--- src/rtl/multicycle_control_fsm_if.sv ---
// Control bundle between the multicycle FSM (master) and the MIPS datapath (slave).
// The master consumes IR fields and datapath status and drives every select and strobe.
interface multicycle_control_fsm_if #(
  parameter int OPW   = 4,
  parameter int FNW   = 3,
  parameter int ALUCW = 4
);
  logic [OPW-1:0]   opcode;
  logic [FNW-1:0]   funct;
  logic             zero;
  logic             mem_ready;
  logic             pc_en;
  logic             iord;
  logic             mem_read;
  logic             mem_write;
  logic             ir_write;
  logic             reg_dst;
  logic             mem_to_reg;
  logic             reg_write;
  logic             alu_src_a;
  logic [1:0]       alu_src_b;
  logic [1:0]       pc_source;
  logic [ALUCW-1:0] alu_control;
  logic             illegal_op;
  logic [3:0]       state;

  modport master (
    input  opcode, funct, zero, mem_ready,
    output pc_en, iord, mem_read, mem_write, ir_write, reg_dst, mem_to_reg, reg_write,
           alu_src_a, alu_src_b, pc_source, alu_control, illegal_op, state
  );

  modport slave (
    output opcode, funct, zero, mem_ready,
    input  pc_en, iord, mem_read, mem_write, ir_write, reg_dst, mem_to_reg, reg_write,
           alu_src_a, alu_src_b, pc_source, alu_control, illegal_op, state
  );
endinterface

--- src/rtl/multicycle_control_fsm.sv ---
// Multicycle MIPS-16 control unit: sequences FETCH..WRITEBACK, Moore outputs registered from next state.
// Stalls in FETCH/MEMRD/MEMWR until mem_ready; rst forces every strobe and select low immediately.
module multicycle_control_fsm #(
  parameter int OPW   = 4,
  parameter int FNW   = 3,
  parameter int ALUCW = 4
) (
  input  logic                    clk,
  input  logic                    rst,
  multicycle_control_fsm_if.master bus
);

  typedef enum logic [3:0] {
    S_FETCH  = 4'd0,  S_DECODE = 4'd1,  S_MEMADR = 4'd2,  S_MEMRD  = 4'd3,
    S_MEMWB  = 4'd4,  S_MEMWR  = 4'd5,  S_EXEC   = 4'd6,  S_ALUWB  = 4'd7,
    S_BRANCH = 4'd8,  S_ADDIEX = 4'd9,  S_ADDIWB = 4'd10, S_JUMP   = 4'd11
  } state_e;

  localparam logic [OPW-1:0] OP_R    = OPW'(4'b0000);
  localparam logic [OPW-1:0] OP_J    = OPW'(4'b0010);
  localparam logic [OPW-1:0] OP_ADDI = OPW'(4'b0100);
  localparam logic [OPW-1:0] OP_LW   = OPW'(4'b0101);
  localparam logic [OPW-1:0] OP_SW   = OPW'(4'b0110);
  localparam logic [OPW-1:0] OP_BEQ  = OPW'(4'b0111);

  localparam logic [ALUCW-1:0] ALU_AND = ALUCW'(4'b0000);
  localparam logic [ALUCW-1:0] ALU_OR  = ALUCW'(4'b0001);
  localparam logic [ALUCW-1:0] ALU_ADD = ALUCW'(4'b0010);
  localparam logic [ALUCW-1:0] ALU_SUB = ALUCW'(4'b0110);
  localparam logic [ALUCW-1:0] ALU_SLT = ALUCW'(4'b0111);
  localparam logic [ALUCW-1:0] ALU_NOR = ALUCW'(4'b1100);

  typedef struct packed {
    logic             mem_read;
    logic             mem_write;
    logic             iord;
    logic             ir_write;
    logic             pc_write_rdy;
    logic             pc_write;
    logic             pc_write_cond;
    logic             reg_dst;
    logic             mem_to_reg;
    logic             reg_write;
    logic             alu_src_a;
    logic [1:0]       alu_src_b;
    logic [1:0]       pc_source;
    logic [ALUCW-1:0] alu_control;
    logic             is_decode;
    logic             is_exec;
  } ctrl_t;

  state_e           state_q, state_d;
  ctrl_t            ctrl_q;
  logic             op_legal;
  logic             fn_legal;
  logic [ALUCW-1:0] fn_alu;

  function automatic ctrl_t ctrl_for(state_e s);
    ctrl_t c;
    c = '0;
    case (s)
      S_FETCH: begin
        c.mem_read = 1'b1; c.alu_src_b = 2'b01; c.alu_control = ALU_ADD;
        c.ir_write = 1'b1; c.pc_write_rdy = 1'b1;
      end
      S_DECODE: begin
        c.alu_src_b = 2'b10; c.alu_control = ALU_ADD; c.is_decode = 1'b1;
      end
      S_MEMADR, S_ADDIEX: begin
        c.alu_src_a = 1'b1; c.alu_src_b = 2'b10; c.alu_control = ALU_ADD;
      end
      S_MEMRD:  begin c.mem_read = 1'b1;  c.iord = 1'b1; end
      S_MEMWR:  begin c.mem_write = 1'b1; c.iord = 1'b1; end
      S_MEMWB:  begin c.reg_write = 1'b1; c.mem_to_reg = 1'b1; end
      S_EXEC:   begin c.alu_src_a = 1'b1; c.is_exec = 1'b1; end
      S_ALUWB:  begin c.reg_write = 1'b1; c.reg_dst = 1'b1; end
      S_ADDIWB: c.reg_write = 1'b1;
      S_BRANCH: begin
        c.alu_src_a = 1'b1; c.alu_control = ALU_SUB;
        c.pc_source = 2'b01; c.pc_write_cond = 1'b1;
      end
      S_JUMP:   begin c.pc_source = 2'b10; c.pc_write = 1'b1; end
      default:  c = '0;
    endcase
    return c;
  endfunction

  always_comb begin
    op_legal = 1'b0;
    case (bus.opcode)
      OP_R, OP_J, OP_ADDI, OP_LW, OP_SW, OP_BEQ: op_legal = 1'b1;
      default:                                   op_legal = 1'b0;
    endcase
  end

  always_comb begin
    fn_legal = 1'b1;
    fn_alu   = ALU_AND;
    case (bus.funct)
      FNW'(3'd0): fn_alu = ALU_ADD;
      FNW'(3'd1): fn_alu = ALU_SUB;
      FNW'(3'd2): fn_alu = ALU_AND;
      FNW'(3'd3): fn_alu = ALU_OR;
      FNW'(3'd4): fn_alu = ALU_NOR;
      FNW'(3'd5): fn_alu = ALU_SLT;
      default:    fn_legal = 1'b0;
    endcase
  end

  always_comb begin
    state_d = S_FETCH;
    case (state_q)
      S_FETCH:  state_d = bus.mem_ready ? S_DECODE : S_FETCH;
      S_DECODE: begin
        case (bus.opcode)
          OP_LW, OP_SW: state_d = S_MEMADR;
          OP_R:         state_d = S_EXEC;
          OP_ADDI:      state_d = S_ADDIEX;
          OP_BEQ:       state_d = S_BRANCH;
          OP_J:         state_d = S_JUMP;
          default:      state_d = S_FETCH;
        endcase
      end
      S_MEMADR: state_d = (bus.opcode == OP_SW) ? S_MEMWR : S_MEMRD;
      S_MEMRD:  state_d = bus.mem_ready ? S_MEMWB : S_MEMRD;
      S_MEMWR:  state_d = bus.mem_ready ? S_FETCH : S_MEMWR;
      S_EXEC:   state_d = fn_legal ? S_ALUWB : S_FETCH;
      S_ADDIEX: state_d = S_ADDIWB;
      default:  state_d = S_FETCH;
    endcase
  end

  // Output flags are loaded with the decode of the state being entered, so they line up with state_q.
  always_ff @(posedge clk) begin
    if (rst) begin
      state_q <= S_FETCH;
      ctrl_q  <= ctrl_for(S_FETCH);
    end else begin
      state_q <= state_d;
      ctrl_q  <= ctrl_for(state_d);
    end
  end

  assign bus.mem_read    = ~rst & ctrl_q.mem_read;
  assign bus.mem_write   = ~rst & ctrl_q.mem_write;
  assign bus.iord        = ~rst & ctrl_q.iord;
  assign bus.ir_write    = ~rst & ctrl_q.ir_write & bus.mem_ready;
  assign bus.pc_en       = ~rst & ((ctrl_q.pc_write_rdy & bus.mem_ready) | ctrl_q.pc_write |
                                   (ctrl_q.pc_write_cond & bus.zero));
  assign bus.reg_dst     = ~rst & ctrl_q.reg_dst;
  assign bus.mem_to_reg  = ~rst & ctrl_q.mem_to_reg;
  assign bus.reg_write   = ~rst & ctrl_q.reg_write;
  assign bus.alu_src_a   = ~rst & ctrl_q.alu_src_a;
  assign bus.alu_src_b   = rst ? 2'b00 : ctrl_q.alu_src_b;
  assign bus.pc_source   = rst ? 2'b00 : ctrl_q.pc_source;
  // EXEC takes its ALU op from the IR funct field; an illegal funct leaves fn_alu at AND (0000).
  assign bus.alu_control = rst ? '0 : (ctrl_q.is_exec ? fn_alu : ctrl_q.alu_control);
  assign bus.illegal_op  = ~rst & ((ctrl_q.is_decode & ~op_legal) | (ctrl_q.is_exec & ~fn_legal));
  assign bus.state       = state_q;

endmodule
--- src/flat_wrapper.sv ---
// flat-port wrapper written by rule: the top's interface ports become plain ports
module multicycle_control_fsm_flat 
#(
  parameter int OPW   = 4,
  parameter int FNW   = 3,
  parameter int ALUCW = 4
)
  (clk, rst, bus_opcode, bus_funct, bus_zero, bus_mem_ready, bus_pc_en, bus_iord, bus_mem_read, bus_mem_write, bus_ir_write, bus_reg_dst, bus_mem_to_reg, bus_reg_write, bus_alu_src_a, bus_alu_src_b, bus_pc_source, bus_alu_control, bus_illegal_op, bus_state);
  multicycle_control_fsm_if #(.OPW(OPW), .FNW(FNW), .ALUCW(ALUCW)) bus_i ();
  input  logic clk;
  input  logic rst;
  input wire logic [$bits(bus_i.opcode)-1:0] bus_opcode;
  input wire logic [$bits(bus_i.funct)-1:0] bus_funct;
  input wire logic [$bits(bus_i.zero)-1:0] bus_zero;
  input wire logic [$bits(bus_i.mem_ready)-1:0] bus_mem_ready;
  output wire logic [$bits(bus_i.pc_en)-1:0] bus_pc_en;
  output wire logic [$bits(bus_i.iord)-1:0] bus_iord;
  output wire logic [$bits(bus_i.mem_read)-1:0] bus_mem_read;
  output wire logic [$bits(bus_i.mem_write)-1:0] bus_mem_write;
  output wire logic [$bits(bus_i.ir_write)-1:0] bus_ir_write;
  output wire logic [$bits(bus_i.reg_dst)-1:0] bus_reg_dst;
  output wire logic [$bits(bus_i.mem_to_reg)-1:0] bus_mem_to_reg;
  output wire logic [$bits(bus_i.reg_write)-1:0] bus_reg_write;
  output wire logic [$bits(bus_i.alu_src_a)-1:0] bus_alu_src_a;
  output wire logic [$bits(bus_i.alu_src_b)-1:0] bus_alu_src_b;
  output wire logic [$bits(bus_i.pc_source)-1:0] bus_pc_source;
  output wire logic [$bits(bus_i.alu_control)-1:0] bus_alu_control;
  output wire logic [$bits(bus_i.illegal_op)-1:0] bus_illegal_op;
  output wire logic [$bits(bus_i.state)-1:0] bus_state;
  assign bus_i.opcode = bus_opcode;
  assign bus_i.funct = bus_funct;
  assign bus_i.zero = bus_zero;
  assign bus_i.mem_ready = bus_mem_ready;
  assign bus_pc_en = bus_i.pc_en;
  assign bus_iord = bus_i.iord;
  assign bus_mem_read = bus_i.mem_read;
  assign bus_mem_write = bus_i.mem_write;
  assign bus_ir_write = bus_i.ir_write;
  assign bus_reg_dst = bus_i.reg_dst;
  assign bus_mem_to_reg = bus_i.mem_to_reg;
  assign bus_reg_write = bus_i.reg_write;
  assign bus_alu_src_a = bus_i.alu_src_a;
  assign bus_alu_src_b = bus_i.alu_src_b;
  assign bus_pc_source = bus_i.pc_source;
  assign bus_alu_control = bus_i.alu_control;
  assign bus_illegal_op = bus_i.illegal_op;
  assign bus_state = bus_i.state;
  multicycle_control_fsm #(.OPW(OPW), .FNW(FNW), .ALUCW(ALUCW)) u_core (.clk(clk), .rst(rst), .bus(bus_i));
endmodule
--- config.mk ---
export PLATFORM = asap7
export DESIGN_NAME = multicycle_control_fsm_flat
export DESIGN_NICKNAME = d
export VERILOG_FILES = /design/src/rtl/multicycle_control_fsm_if.sv /design/src/rtl/multicycle_control_fsm.sv /design/src/flat_wrapper.sv
export SDC_FILE = /design/constraint.sdc
export NUM_CORES = 1
export LEC_CHECK = 0
export BUFFER_PORTS_ARGS = -buffer_cell BUFx2_ASAP7_75t_R
export CELL_PAD_IN_SITES_DETAIL_PLACEMENT = 2
export CELL_PAD_IN_SITES_GLOBAL_PLACEMENT = 2
export CORE_MARGIN = 0.5
export CORE_UTILIZATION = 36
export CORNER = TC
export CTS_CLUSTER_SIZE = 14
export DETAILED_ROUTE_END_ITERATION = 8
export PLACE_DENSITY_LB_ADDON = 0.05
export SLEW_MARGIN = 20
export SYNTH_ARGS = -nofsm -noshare
export SYNTH_HDL_FRONTEND = slang
export SYNTH_SLANG_ARGS = --single-unit
export TNS_END_PERCENT = 100
--- constraint.sdc ---
# times in ps, capacitances in fF
create_clock -name clk -period 485 [get_ports clk]
set_input_delay 97 -clock clk [delete_from_list [all_inputs] [get_ports clk]]
set_output_delay 97 -clock clk [all_outputs]
set_load 1 [all_outputs]
==> results by group, run 1 <==
Critical path
  – Crit path top cell by count: BUFx2
  – Critical path class: in -> out
  – Register-to-Register Path Depth: 6
  – Crit path max-delay family: buffers and inverters
  – Worst path arrival time: 254 ps
  – Worst r2r dst: u_core.ctrl_q[19]
  – Slowest stage delay, CP: 44 ps
  – Worst R2R Start: u_core.bus.state[3]
  – Startpoint types: input pin
  – CP Cell Sequence: BUFx2, BUFx3, NOR2x1, AND2x2, AO21x1, BUFx2
  – Crit. End Element: output pin
  – WP data required: 388 ps
  – Slowest CP cell: BUFx3
  – Worst Path Buf+Inv: 3
  – Reg2reg setup slack: 155 ps
  – Crit path max fanout: 20

Clock tree
  – Num CTS Buffers: 3
  – Hold-fix buffers at CTS: 0
  – Clock transition at path regs: 35 ps
  – Worst-Skew Late Latency: 47 ps
  – TritonCTS clock tree: built
  – Post-cts resize count: 0
  – Htree depth: 1
  – CTS Root Cell: BUFx2
  – Clk buf depth: 2
  – Post-CTS Setup Bufs: 0
  – CTS sink cnt: 21

Floorplanning
  – Core area: 45.6 um2
  – Die Wd: 7.83 um
  – FP Rows: 25
  – Die height: 7.83 um
  – Full die area: 61.3 um2
  – Initial Utilization: 0.368
  – Io pins: 33

Min path
  – Min-delay src: rst
  – Hold Crit Depth: 2
  – Hold Crit Class: in -> reg
  – Hold endpoint: u_core.ctrl_q[0]

Yosys
  – Yosys reg bits: 21
  – Netlist cell types: 31
  – Syn avg cell area: 0.125 um2
  – Yosys Warn Count: 1
  – Syn_nets: 145
  – Mapped cell area: 16.8 um2
  – Post-synthesis async set-or-reset flop share: 0
  – Primary FF master, synth: DFFHQNx1
  – Register area share after synthesis: 0.365
  – Syn Inst Count: 134

GRT
  – Grt total ovfl: 0
  – Largest net degree at the start of global routing: 21
  – Vias in the first global route: 1286
  – First-pass GRT wire length: 571 um
  – Total track usage: 0.0767

Layout
  – Final Instance Area: 20.6 um2
  – Fin nets: 179
  – Area delta synth->final: 22.7%
  – Area of the multi-input gates: 9.30 um2
  – ANT cells: 0
  – Core Util, Final: 0.452
  – Register Area: 6.12 um2
  – # fillers: 325
  – Share of cells above drive strength 1: 0.401

Place
  – Placed Area: 20.3 um2
  – Final HPWL DP: 282 um
  – GP Congestion: 0.492
  – Port Buf Inserts: 32

Route
  – WL M4: 18 um
  – Detail Route Antenna Nets: 0
  – Drt pass-1 iters: 2
  – DR iter-0 viols: 8
  – Routed WL: 356 um
  – DRC Markers: 0
  – Wl on M2: 144 um
  – M3 wire length: 179 um
  – Vias: 1269
  – Drt wl/cell: 1.64 um
  – Via density: 5.85

Timing
  – Fin. Hold Viols: 0
  – Slew headroom: 0.710
  – Tightest Pin Transition: 92.9 ps
  – Final setup violation count: 0
  – Clk_skew: 4.19 ps
  – Max-slew violations: 0
  – Post-route setup TNS: 0 ps
  – Final period utilization: 0.724
  – RSZ-0062 raised after global routing: no
  – Crit path time final: 351 ps
  – Highest clock rate: 2850 MHz

Job
  – Max Cap Viol: 0

Power
  – VDD IR max: 0.989 mV
  – Cell Pwr Density: 4910 nW/um2
  – Lkg Pwr: 17.7 nW

Outcome
  – Status: finished clean
[cells by family after synthesis]
logic type      Yosys count  synth area share
xor+xnor                  3            0.0287
flops                    21             0.365
simple gates             60             0.352
buf+inv                  24            0.0808
compound gates           26             0.174
[placed cells by master, fill, tap and decap left out, types with 3 or more instances in the layout]
| cell | instances |
|---|---|
| BUFx2 | 36 |
| DFFHQNx1 | 21 |
| NOR2x1 | 17 |
| INVx1 | 16 |
| AND2x2 | 9 |
| AO21x1 | 9 |
| AND3x1 | 9 |
| OR3x1 | 5 |
| NAND2x1 | 5 |
| OR4x1 | 5 |
| OA21x2 | 4 |
| INVx2 | 3 |
| OR5x1 | 3 |
[sequential cells by signal, indices dropped and copies added (netlist names)]
register,cells
u_core.ctrl_q,17
u_core.bus.state,4
[report_power, final]
group	switching [W]	internal [W]	leakage (nW)	total (W)
Combinational	0.0000117	0.0000103	12.8	0.0000220
Clock	0.0000153	0.00000844	0.273	0.0000237
Sequential	0.00000154	0.0000537	4.64	0.0000553
[routing by layer]
metal | share of wire | track usage | vias to the layer above
M7 | 0 | 0 | -
M6 | 0 | 0 | 0
M5 | 0.039 | 0.0272 | 0
M4 | 0.051 | 0.0183 | 23
M3 | 0.50 | 0.160 | 46
M2 | 0.40 | 0.165 | 676
M1 | - | - | 524
[final cells by class]
type / instances / area share
inverter: 20 / 0.0482
timing repair buffer: 33 / 0.118
tap: 50 / 0.0708
sequential: 21 / 0.297
clock buffer: 4 / 0.0142
multi-input combinational: 89 / 0.452
[cell usage after synthesis (3+ instances only)]
master / count / share of area
AND2x2: 9 / 0.047
OR5x1: 3 / 0.021
OA21x2: 4 / 0.024
AND3x1: 9 / 0.047
OR3x1: 5 / 0.026
AO21x1: 9 / 0.047
BUFx2: 3 / 0.013
DFFHQNx1: 21 / 0.36
OR4x1: 5 / 0.030
NOR2x1: 17 / 0.089
INVx2: 3 / 0.010
INVx1: 16 / 0.042
NAND2x1: 5 / 0.026
[worst max-delay path by stage]
stage	slack [ps]	cells past startpoint	startpoint	to
5_1_grt	127	6	rst	bus_pc_en
4_1_cts	131	6	rst	bus_pc_en
3_3_place_gp	137	6	rst	bus_pc_en
6_report	134	6	rst	bus_pc_en
2_1_floorplan	190	6	bus_opcode[2]	u_core.ctrl_q[10]
3_5_place_dp	132	6	rst	bus_pc_en
[metrics by stage]
| step | instances | setup slack, ps | total power, W | hold WS (ps) |
|---|---|---|---|---|
| final | 217 | 134 | 0.000101 | 61.5 |
| after global routing | 217 | 127 | 0.000104 | 58.2 |
| after CTS | 217 | 131 | 0.000102 | 61.1 |
| after detailed placement | 213 | 132 | 0.0000797 | 95.8 |
| after global placement | 213 | 137 | 0.0000792 | 94.1 |
| after floorplan | 134 | 190 | 0.0000731 | 83.7 |
No activity file was read; power rests on OpenSTA's default activity.
==> run 2: changes to the inputs <==
--- a/config.mk
+++ b/config.mk
@@ -9,7 +9,7 @@
 export CELL_PAD_IN_SITES_DETAIL_PLACEMENT = 2
 export CELL_PAD_IN_SITES_GLOBAL_PLACEMENT = 2
 export CORE_MARGIN = 0.5
-export CORE_UTILIZATION = 36
+export CORE_UTILIZATION = 30
 export CORNER = TC
 export CTS_CLUSTER_SIZE = 14
 export DETAILED_ROUTE_END_ITERATION = 8
==> constraint.sdc (replaced) <==
# times in ps, capacitances in fF
create_clock -name clk -period 300 [get_ports clk]
set_input_delay 60 -clock clk [delete_from_list [all_inputs] [get_ports clk]]
set_output_delay 60 -clock clk [all_outputs]
set_load 1 [all_outputs]
==> run 2 against run 1 <==
  * Cell area increased by 5.9%
  * Worst setup slack worse by 130 ps
  * Sequential power is 61% higher
  * Core utilization down 4.7 points
  * Power is 75% higher
  * Final cell count up 6.9%
  * Critical path type is now reg -> reg
==> results by group, run 2 (synthesis gave the netlist of run 1 again) <==
Outcome
  – Status: finished clean

Timing
  – RSZ-0062 raised after global routing: no
  – Clk_skew: 5.19 ps (+1.00 ps)
  – Highest clock rate: 3430 MHz
  – Tightest Pin Transition: 87.0 ps (-5.87 ps)
  – Fin. Hold Viols: 0 (unchanged)
  – Final setup violation count: 0 (unchanged)
  – Post-route setup TNS: 0 ps (unchanged)
  – Slew headroom: 0.728 (+0.0183)
  – Crit path time final: 292 ps
  – Final period utilization: 0.972
  – Max-slew violations: 0 (unchanged)

Critical path
  – Crit path max fanout: 6 (-70%)
  – CP Cell Sequence: BUFx3, NAND2x1, OR3x1, OA21x2, NAND3x2, BUFx3, NOR2x1, OR4x1
  – Crit path max-delay family: simple AND/OR/NAND/NOR gates
  – Crit path top cell by count: BUFx3
  – Register-to-Register Path Depth: 8 (+2)
  – Critical path depth: 8 (+2)
  – Critical path class: reg -> reg
  – Slowest stage delay, CP: 76 ps (+32 ps)
  – Crit. End Element: flip-flop
  – Slowest CP cell: DFFHQNx1
  – Worst Path Buf+Inv: 2 (-1)
  – Reg2reg setup slack: 8 ps (-147 ps)
  – Startpoint types: flip-flop
  – WP data required: 346 ps (-42 ps)
  – Worst path arrival time: 338 ps (+84 ps)

Clock tree
  – TritonCTS clock tree: built
  – Clock transition at path regs: 38 ps (+3 ps)
  – Worst-Skew Late Latency: 48 ps (about the same)
  – Clk buf depth: 2 (unchanged)
  – Htree depth: 1 (unchanged)
  – Num CTS Buffers: 3 (unchanged)
  – CTS sink cnt: 21 (unchanged)
  – CTS Root Cell: BUFx2

Route
  – DRC Markers: 0 (unchanged)
  – DR iter-0 viols: 9 (+1)
  – Vias: 1338 (+5.4%)
  – Via density: 5.77 (-1.4%)
  – Routed WL: 387 um (+8.7%)
  – Drt pass-1 iters: 2 (unchanged)
  – Detail Route Antenna Nets: 0 (unchanged)
  – Drt wl/cell: 1.67 um (+1.7%)

GRT
  – First-pass GRT wire length: 621 um (+8.8%)
  – Total track usage: 0.0702 (-0.00648)
  – Grt total ovfl: 0 (unchanged)
  – Vias in the first global route: 1399 (+8.8%)
  – Largest net degree at the start of global routing: 20 (-4.8%)

Layout
  – Top reg by flops: u_core.ctrl_q
  – ANT cells: 0 (unchanged)
  – Area delta synth->final: 30.0%
  – Leading cell type in the layout, fill and taps excluded: BUFx2
  – Share of cells above drive strength 1: 0.444 (+0.0426)
  – Fin nets: 190 (+6.1%)
  – Area of the multi-input gates: 9.30 um2 (unchanged)
  – Core Util, Final: 0.404 (-0.0474)
  – Register Area: 6.12 um2 (unchanged)
  – Largest register FFs: 17 (unchanged)
  – Most frequent cells in the layout: BUFx2 (35), DFFHQNx1 (21), NOR2x1 (17)
  – # fillers: 377 (+16%)

Place
  – Port Buf Inserts: 32 (unchanged)
  – GP Congestion: 0.510 (+3.7%)
  – Final HPWL DP: 310 um (+10%)

Min path
  – Hold Crit Depth: 2 (unchanged)
  – Hold Crit Class: in -> reg

Floorplanning
  – Die height: 8.48 um (+8.3%)
  – FP Rows: 27 (+8.0%)
  – Io pins: 33 (unchanged)
  – Die Wd: 8.48 um (+8.3%)
  – Core area: 53.9 um2 (+18%)
  – Full die area: 71.9 um2 (+17%)
  – Initial Utilization: 0.311 (-0.0572)

Power
  – Cell Pwr Density: 8110 nW/um2 (+65%)
  – Lkg Pwr: 20.2 nW (+14%)
  – VDD IR max: 1.94 mV (+96%)

Job
  – Max Cap Viol: 0 (unchanged)
[run 2: worst paths after layout]
| path | start | endpoint |
|---|---|---|
| hold / removal | rst | u_core.ctrl_q[0] |
| setup reg to reg | u_core.bus.state[3] | u_core.ctrl_q[3] |
| hold reg to reg | u_core.bus.state[2] | u_core.ctrl_q[1] |
| setup / recovery | u_core.bus.state[3] | u_core.ctrl_q[3] |
[run 2: metrics by stage]
stage                     power (W)  hold WS [ps]  cell area [um2]  worst slack, ps  std cells
after floorplan            0.000118          65.8             16.8             5.30        134
after CTS                  0.000178          26.3             21.5             3.74        229
final                      0.000177          27.2             21.8             8.32        232
after detailed placement   0.000130          84.6             21.0             9.89        224
after global placement     0.000130          84.0             21.0             13.9        224
after global routing       0.000181          25.9             21.8             1.01        232
[run 2: power by group]
part / switching, W / leakage [nW] / internal [W]
sequential: 0.00000210 / 4.64 / 0.0000868
clock: 0.0000259 / 0.512 / 0.0000243
combinational: 0.0000198 / 15.0 / 0.0000179
[run 2: per-layer routing]
layer  wire length [um]  track usage  part of all wire  vias up
M7                    0            0                 0        -
M6                    0            0                 0        0
M5                   14       0.0218             0.036        0
M4                   22       0.0203             0.057       27
M3                  201        0.153              0.52       52
M2                  149        0.143              0.39      713
M1                    -            -                 -      546
[run 2: repair_timing]
item                                    4_1_cts  5_1_grt
endpoints found under the hold margin         0        0
gates resized for setup                       0        1
pin swaps                                     0        2
hold buffers                                  0        0
endpoints found under the setup margin        1        3
setup buffers                                 1        3
[run 2: layout make-up]
class                   count  area share
clock buffers               4      0.0194
multi-input cells          89       0.426
flip-flops and latches     21       0.281
well taps                  54      0.0722
repair buffers             44       0.155
inverters                  20      0.0461
==> run 3: changes to the inputs <==
--- a/config.mk
+++ b/config.mk
@@ -9,7 +9,7 @@
 export CELL_PAD_IN_SITES_DETAIL_PLACEMENT = 2
 export CELL_PAD_IN_SITES_GLOBAL_PLACEMENT = 2
 export CORE_MARGIN = 0.5
-export CORE_UTILIZATION = 30
+export CORE_UTILIZATION = 36
 export CORNER = TC
 export CTS_CLUSTER_SIZE = 14
 export DETAILED_ROUTE_END_ITERATION = 8
==> constraint.sdc (replaced) <==
# times in ps, capacitances in fF
create_clock -name clk -period 350 [get_ports clk]
set_input_delay 70 -clock clk [delete_from_list [all_inputs] [get_ports clk]]
set_output_delay 70 -clock clk [all_outputs]
set_load 1 [all_outputs]
==> run 3 against run 2 <==
  * Via count is 2.9% lower
  * Clock skew hardly changed
  * Highest routed layer unchanged
  * Sequential cell count stayed put
  * Non-clock buffer count down 9
==> results by group, run 3 (synthesis gave the netlist of run 1 again) <==
Outcome
  – Status: finished clean

Job
  – Max Cap Viol: 0 (unchanged)

Clock tree
  – Worst-Skew Late Latency: 49 ps (about the same)
  – Clock transition at path regs: 34 ps (-4 ps)
  – TritonCTS clock tree: built
  – Hold-fix buffers at CTS: 0 (unchanged)
  – Num CTS Buffers: 3 (unchanged)
  – Post-CTS Setup Bufs: 0 (-1)
  – Htree depth: 1 (unchanged)
  – CTS Root Cell: BUFx2
  – Clk buf depth: 2 (unchanged)
  – CTS sink cnt: 21 (unchanged)
  – Post-cts resize count: 0 (unchanged)

GRT
  – Vias in the first global route: 1330 (-4.9%)
  – Largest net degree at the start of global routing: 21 (+5.0%)
  – Grt total ovfl: 0 (unchanged)
  – First-pass GRT wire length: 591 um (-4.8%)
  – Total track usage: 0.0788 (+0.00855)

Layout
  – Area delta synth->final: 24.5%
  – Largest register FFs: 17 (unchanged)
  – Fin nets: 181 (-4.7%)
  – ANT cells: 0 (unchanged)
  – Most frequent cells in the layout: BUFx2 (35), DFFHQNx1 (21), NOR2x1 (17)
  – Core Util, Final: 0.459 (+0.0541)
  – Final Instance Area: 20.9 um2 (-4.2%)
  – Leading cell type in the layout, fill and taps excluded: BUFx2
  – Top reg by flops: u_core.ctrl_q
  – Share of cells above drive strength 1: 0.408 (-0.0355)

Floorplanning
  – Initial Utilization: 0.368 (+0.0572)
  – Die height: 7.83 um (-7.7%)
  – Die Wd: 7.83 um (-7.7%)
  – Core area: 45.6 um2 (-16%)
  – Io pins: 33 (unchanged)
  – Full die area: 61.3 um2 (-15%)
  – FP Rows: 25 (-7.4%)

Critical path
  – Register-to-Register Path Depth: 6 (-2)
  – Critical path class: reg -> reg
  – Worst r2r dst: u_core.ctrl_q[19]
  – Worst path arrival time: 348 ps (+10 ps)
  – Crit path max fanout: 7 (+1)
  – Startpoint types: flip-flop
  – Worst R2R Start: u_core.bus.state[1]
  – Reg2reg setup slack: 40 ps (+32 ps)
  – Crit. End Element: flip-flop
  – WP data required: 388 ps (+42 ps)

Route
  – Routed WL: 357 um (-7.8%)
  – DR iter-0 viols: 15 (+6)
  – Drt wl/cell: 1.63 um (-2.3%)
  – Via density: 5.93 (+2.8%)
  – DRC Markers: 0 (unchanged)
  – Detail Route Antenna Nets: 0 (unchanged)
  – Vias: 1299 (-2.9%)
  – Drt pass-1 iters: 2 (unchanged)

Min path
  – Hold Crit Depth: 3 (+1)
  – Hold Crit Class: in -> reg
  – Min-delay src: bus_opcode[1]
  – Hold endpoint: u_core.ctrl_q[0]

Power
  – Clk network pwr share: 0.285 (about the same)
  – VDD IR max: 1.76 mV (-8.9%)
  – Switching fraction of total power: 0.268 (-0.00264)
  – Switch Pwr: 0.0000401 W (-16%)
  – Sequential share of power: 0.510 (+0.007)
  – Combinational share of power: 0.205 (-0.008)
  – Design Power: 0.000150 W (-15%)
  – Cell Pwr Density: 7170 nW/um2 (-12%)
  – Internal power: 0.000110 W (-15%)
  – Lkg Pwr: 18.4 nW (-9.0%)

Timing
  – Highest clock rate: 3230 MHz (-5.8%)
  – Final period utilization: 0.885 (-0.0877)
  – Final setup violation count: 0 (unchanged)
  – Post-route setup TNS: 0 ps (unchanged)
  – Tightest Pin Transition: 82.8 ps (-4.23 ps)
  – Clk_skew: 5.20 ps (+0.00592 ps)
  – Max-slew violations: 0 (unchanged)
  – RSZ-0062 raised after global routing: no
  – Fin. Hold Viols: 0 (unchanged)
  – Slew headroom: 0.741 (+0.0132)
  – Crit path time final: 310 ps (+17.9 ps)

Place
  – GP Congestion: 0.483 (-5.3%)
  – Port Buf Inserts: 32 (unchanged)
  – Final HPWL DP: 287 um (-7.6%)
  – Placed Area: 20.5 um2 (-2.6%)
[run 3: routing by layer]
| layer | wire length, um | vias up | global-route usage | part of all wire |
|---|---|---|---|---|
| M7 | 0 | - | 0 | 0 |
| M6 | 0 | 0 | 0 | 0 |
| M5 | 14 | 0 | 0.0294 | 0.039 |
| M4 | 22 | 23 | 0.0218 | 0.062 |
| M3 | 180 | 55 | 0.165 | 0.50 |
| M2 | 139 | 693 | 0.164 | 0.39 |
| M1 | - | 528 | - | - |
[run 3: how the worst max path moves through the flow]
stage | start | to | slack (ps) | depth (start not counted)
after floorplan | u_core.bus.state[1] | u_core.ctrl_q[10] | 55 | 6
after global placement | bus_opcode[2] | u_core.ctrl_q[10] | 45 | 7
after detailed placement | u_core.bus.state[1] | u_core.ctrl_q[10] | 41 | 6
after CTS | u_core.ctrl_q[0] | bus_alu_control[2] | 39 | 5
after global routing | u_core.ctrl_q[0] | bus_alu_control[2] | 29 | 5
final | u_core.bus.state[1] | u_core.ctrl_q[19] | 40 | 6
[run 3: final cells by class]
class	instances	area, um2
sequential	21	6.12
inverter	20	0.991
timing repair buffer	35	2.60
fill	310	24.7
clock buffer	4	0.423
tap	50	1.46
multi-input combinational	89	9.30
[run 3: through the flow]
| step | cells | hold slack (ps) | setup WS (ps) |
|---|---|---|---|
| after global routing | 219 | 67.6 | 29.4 |
| after floorplan | 134 | 75.8 | 55.3 |
| after CTS | 219 | 68.5 | 38.6 |
| after global placement | 215 | 94.5 | 45.4 |
| final | 219 | 69.3 | 40.4 |
| after detailed placement | 215 | 93.0 | 40.8 |
[run 3: worst max-delay path: stages (launching register included)]
cell and delay (ps):
DFFHQNx1 80, INVx2 19, OR4x1 47, OR5x1 66, AND3x1 32, OR4x2 48
INVx2 8
[run 3: power groups by stage]
stage,clock network (W),logic (W),registers (W)
after global routing,0.0000457,0.0000324,0.0000766
after global placement,0,0.0000305,0.0000796
after CTS,0.0000439,0.0000310,0.0000764
after detailed placement,0,0.0000309,0.0000796
final,0.0000427,0.0000307,0.0000764
after floorplan,0,0.0000219,0.0000793
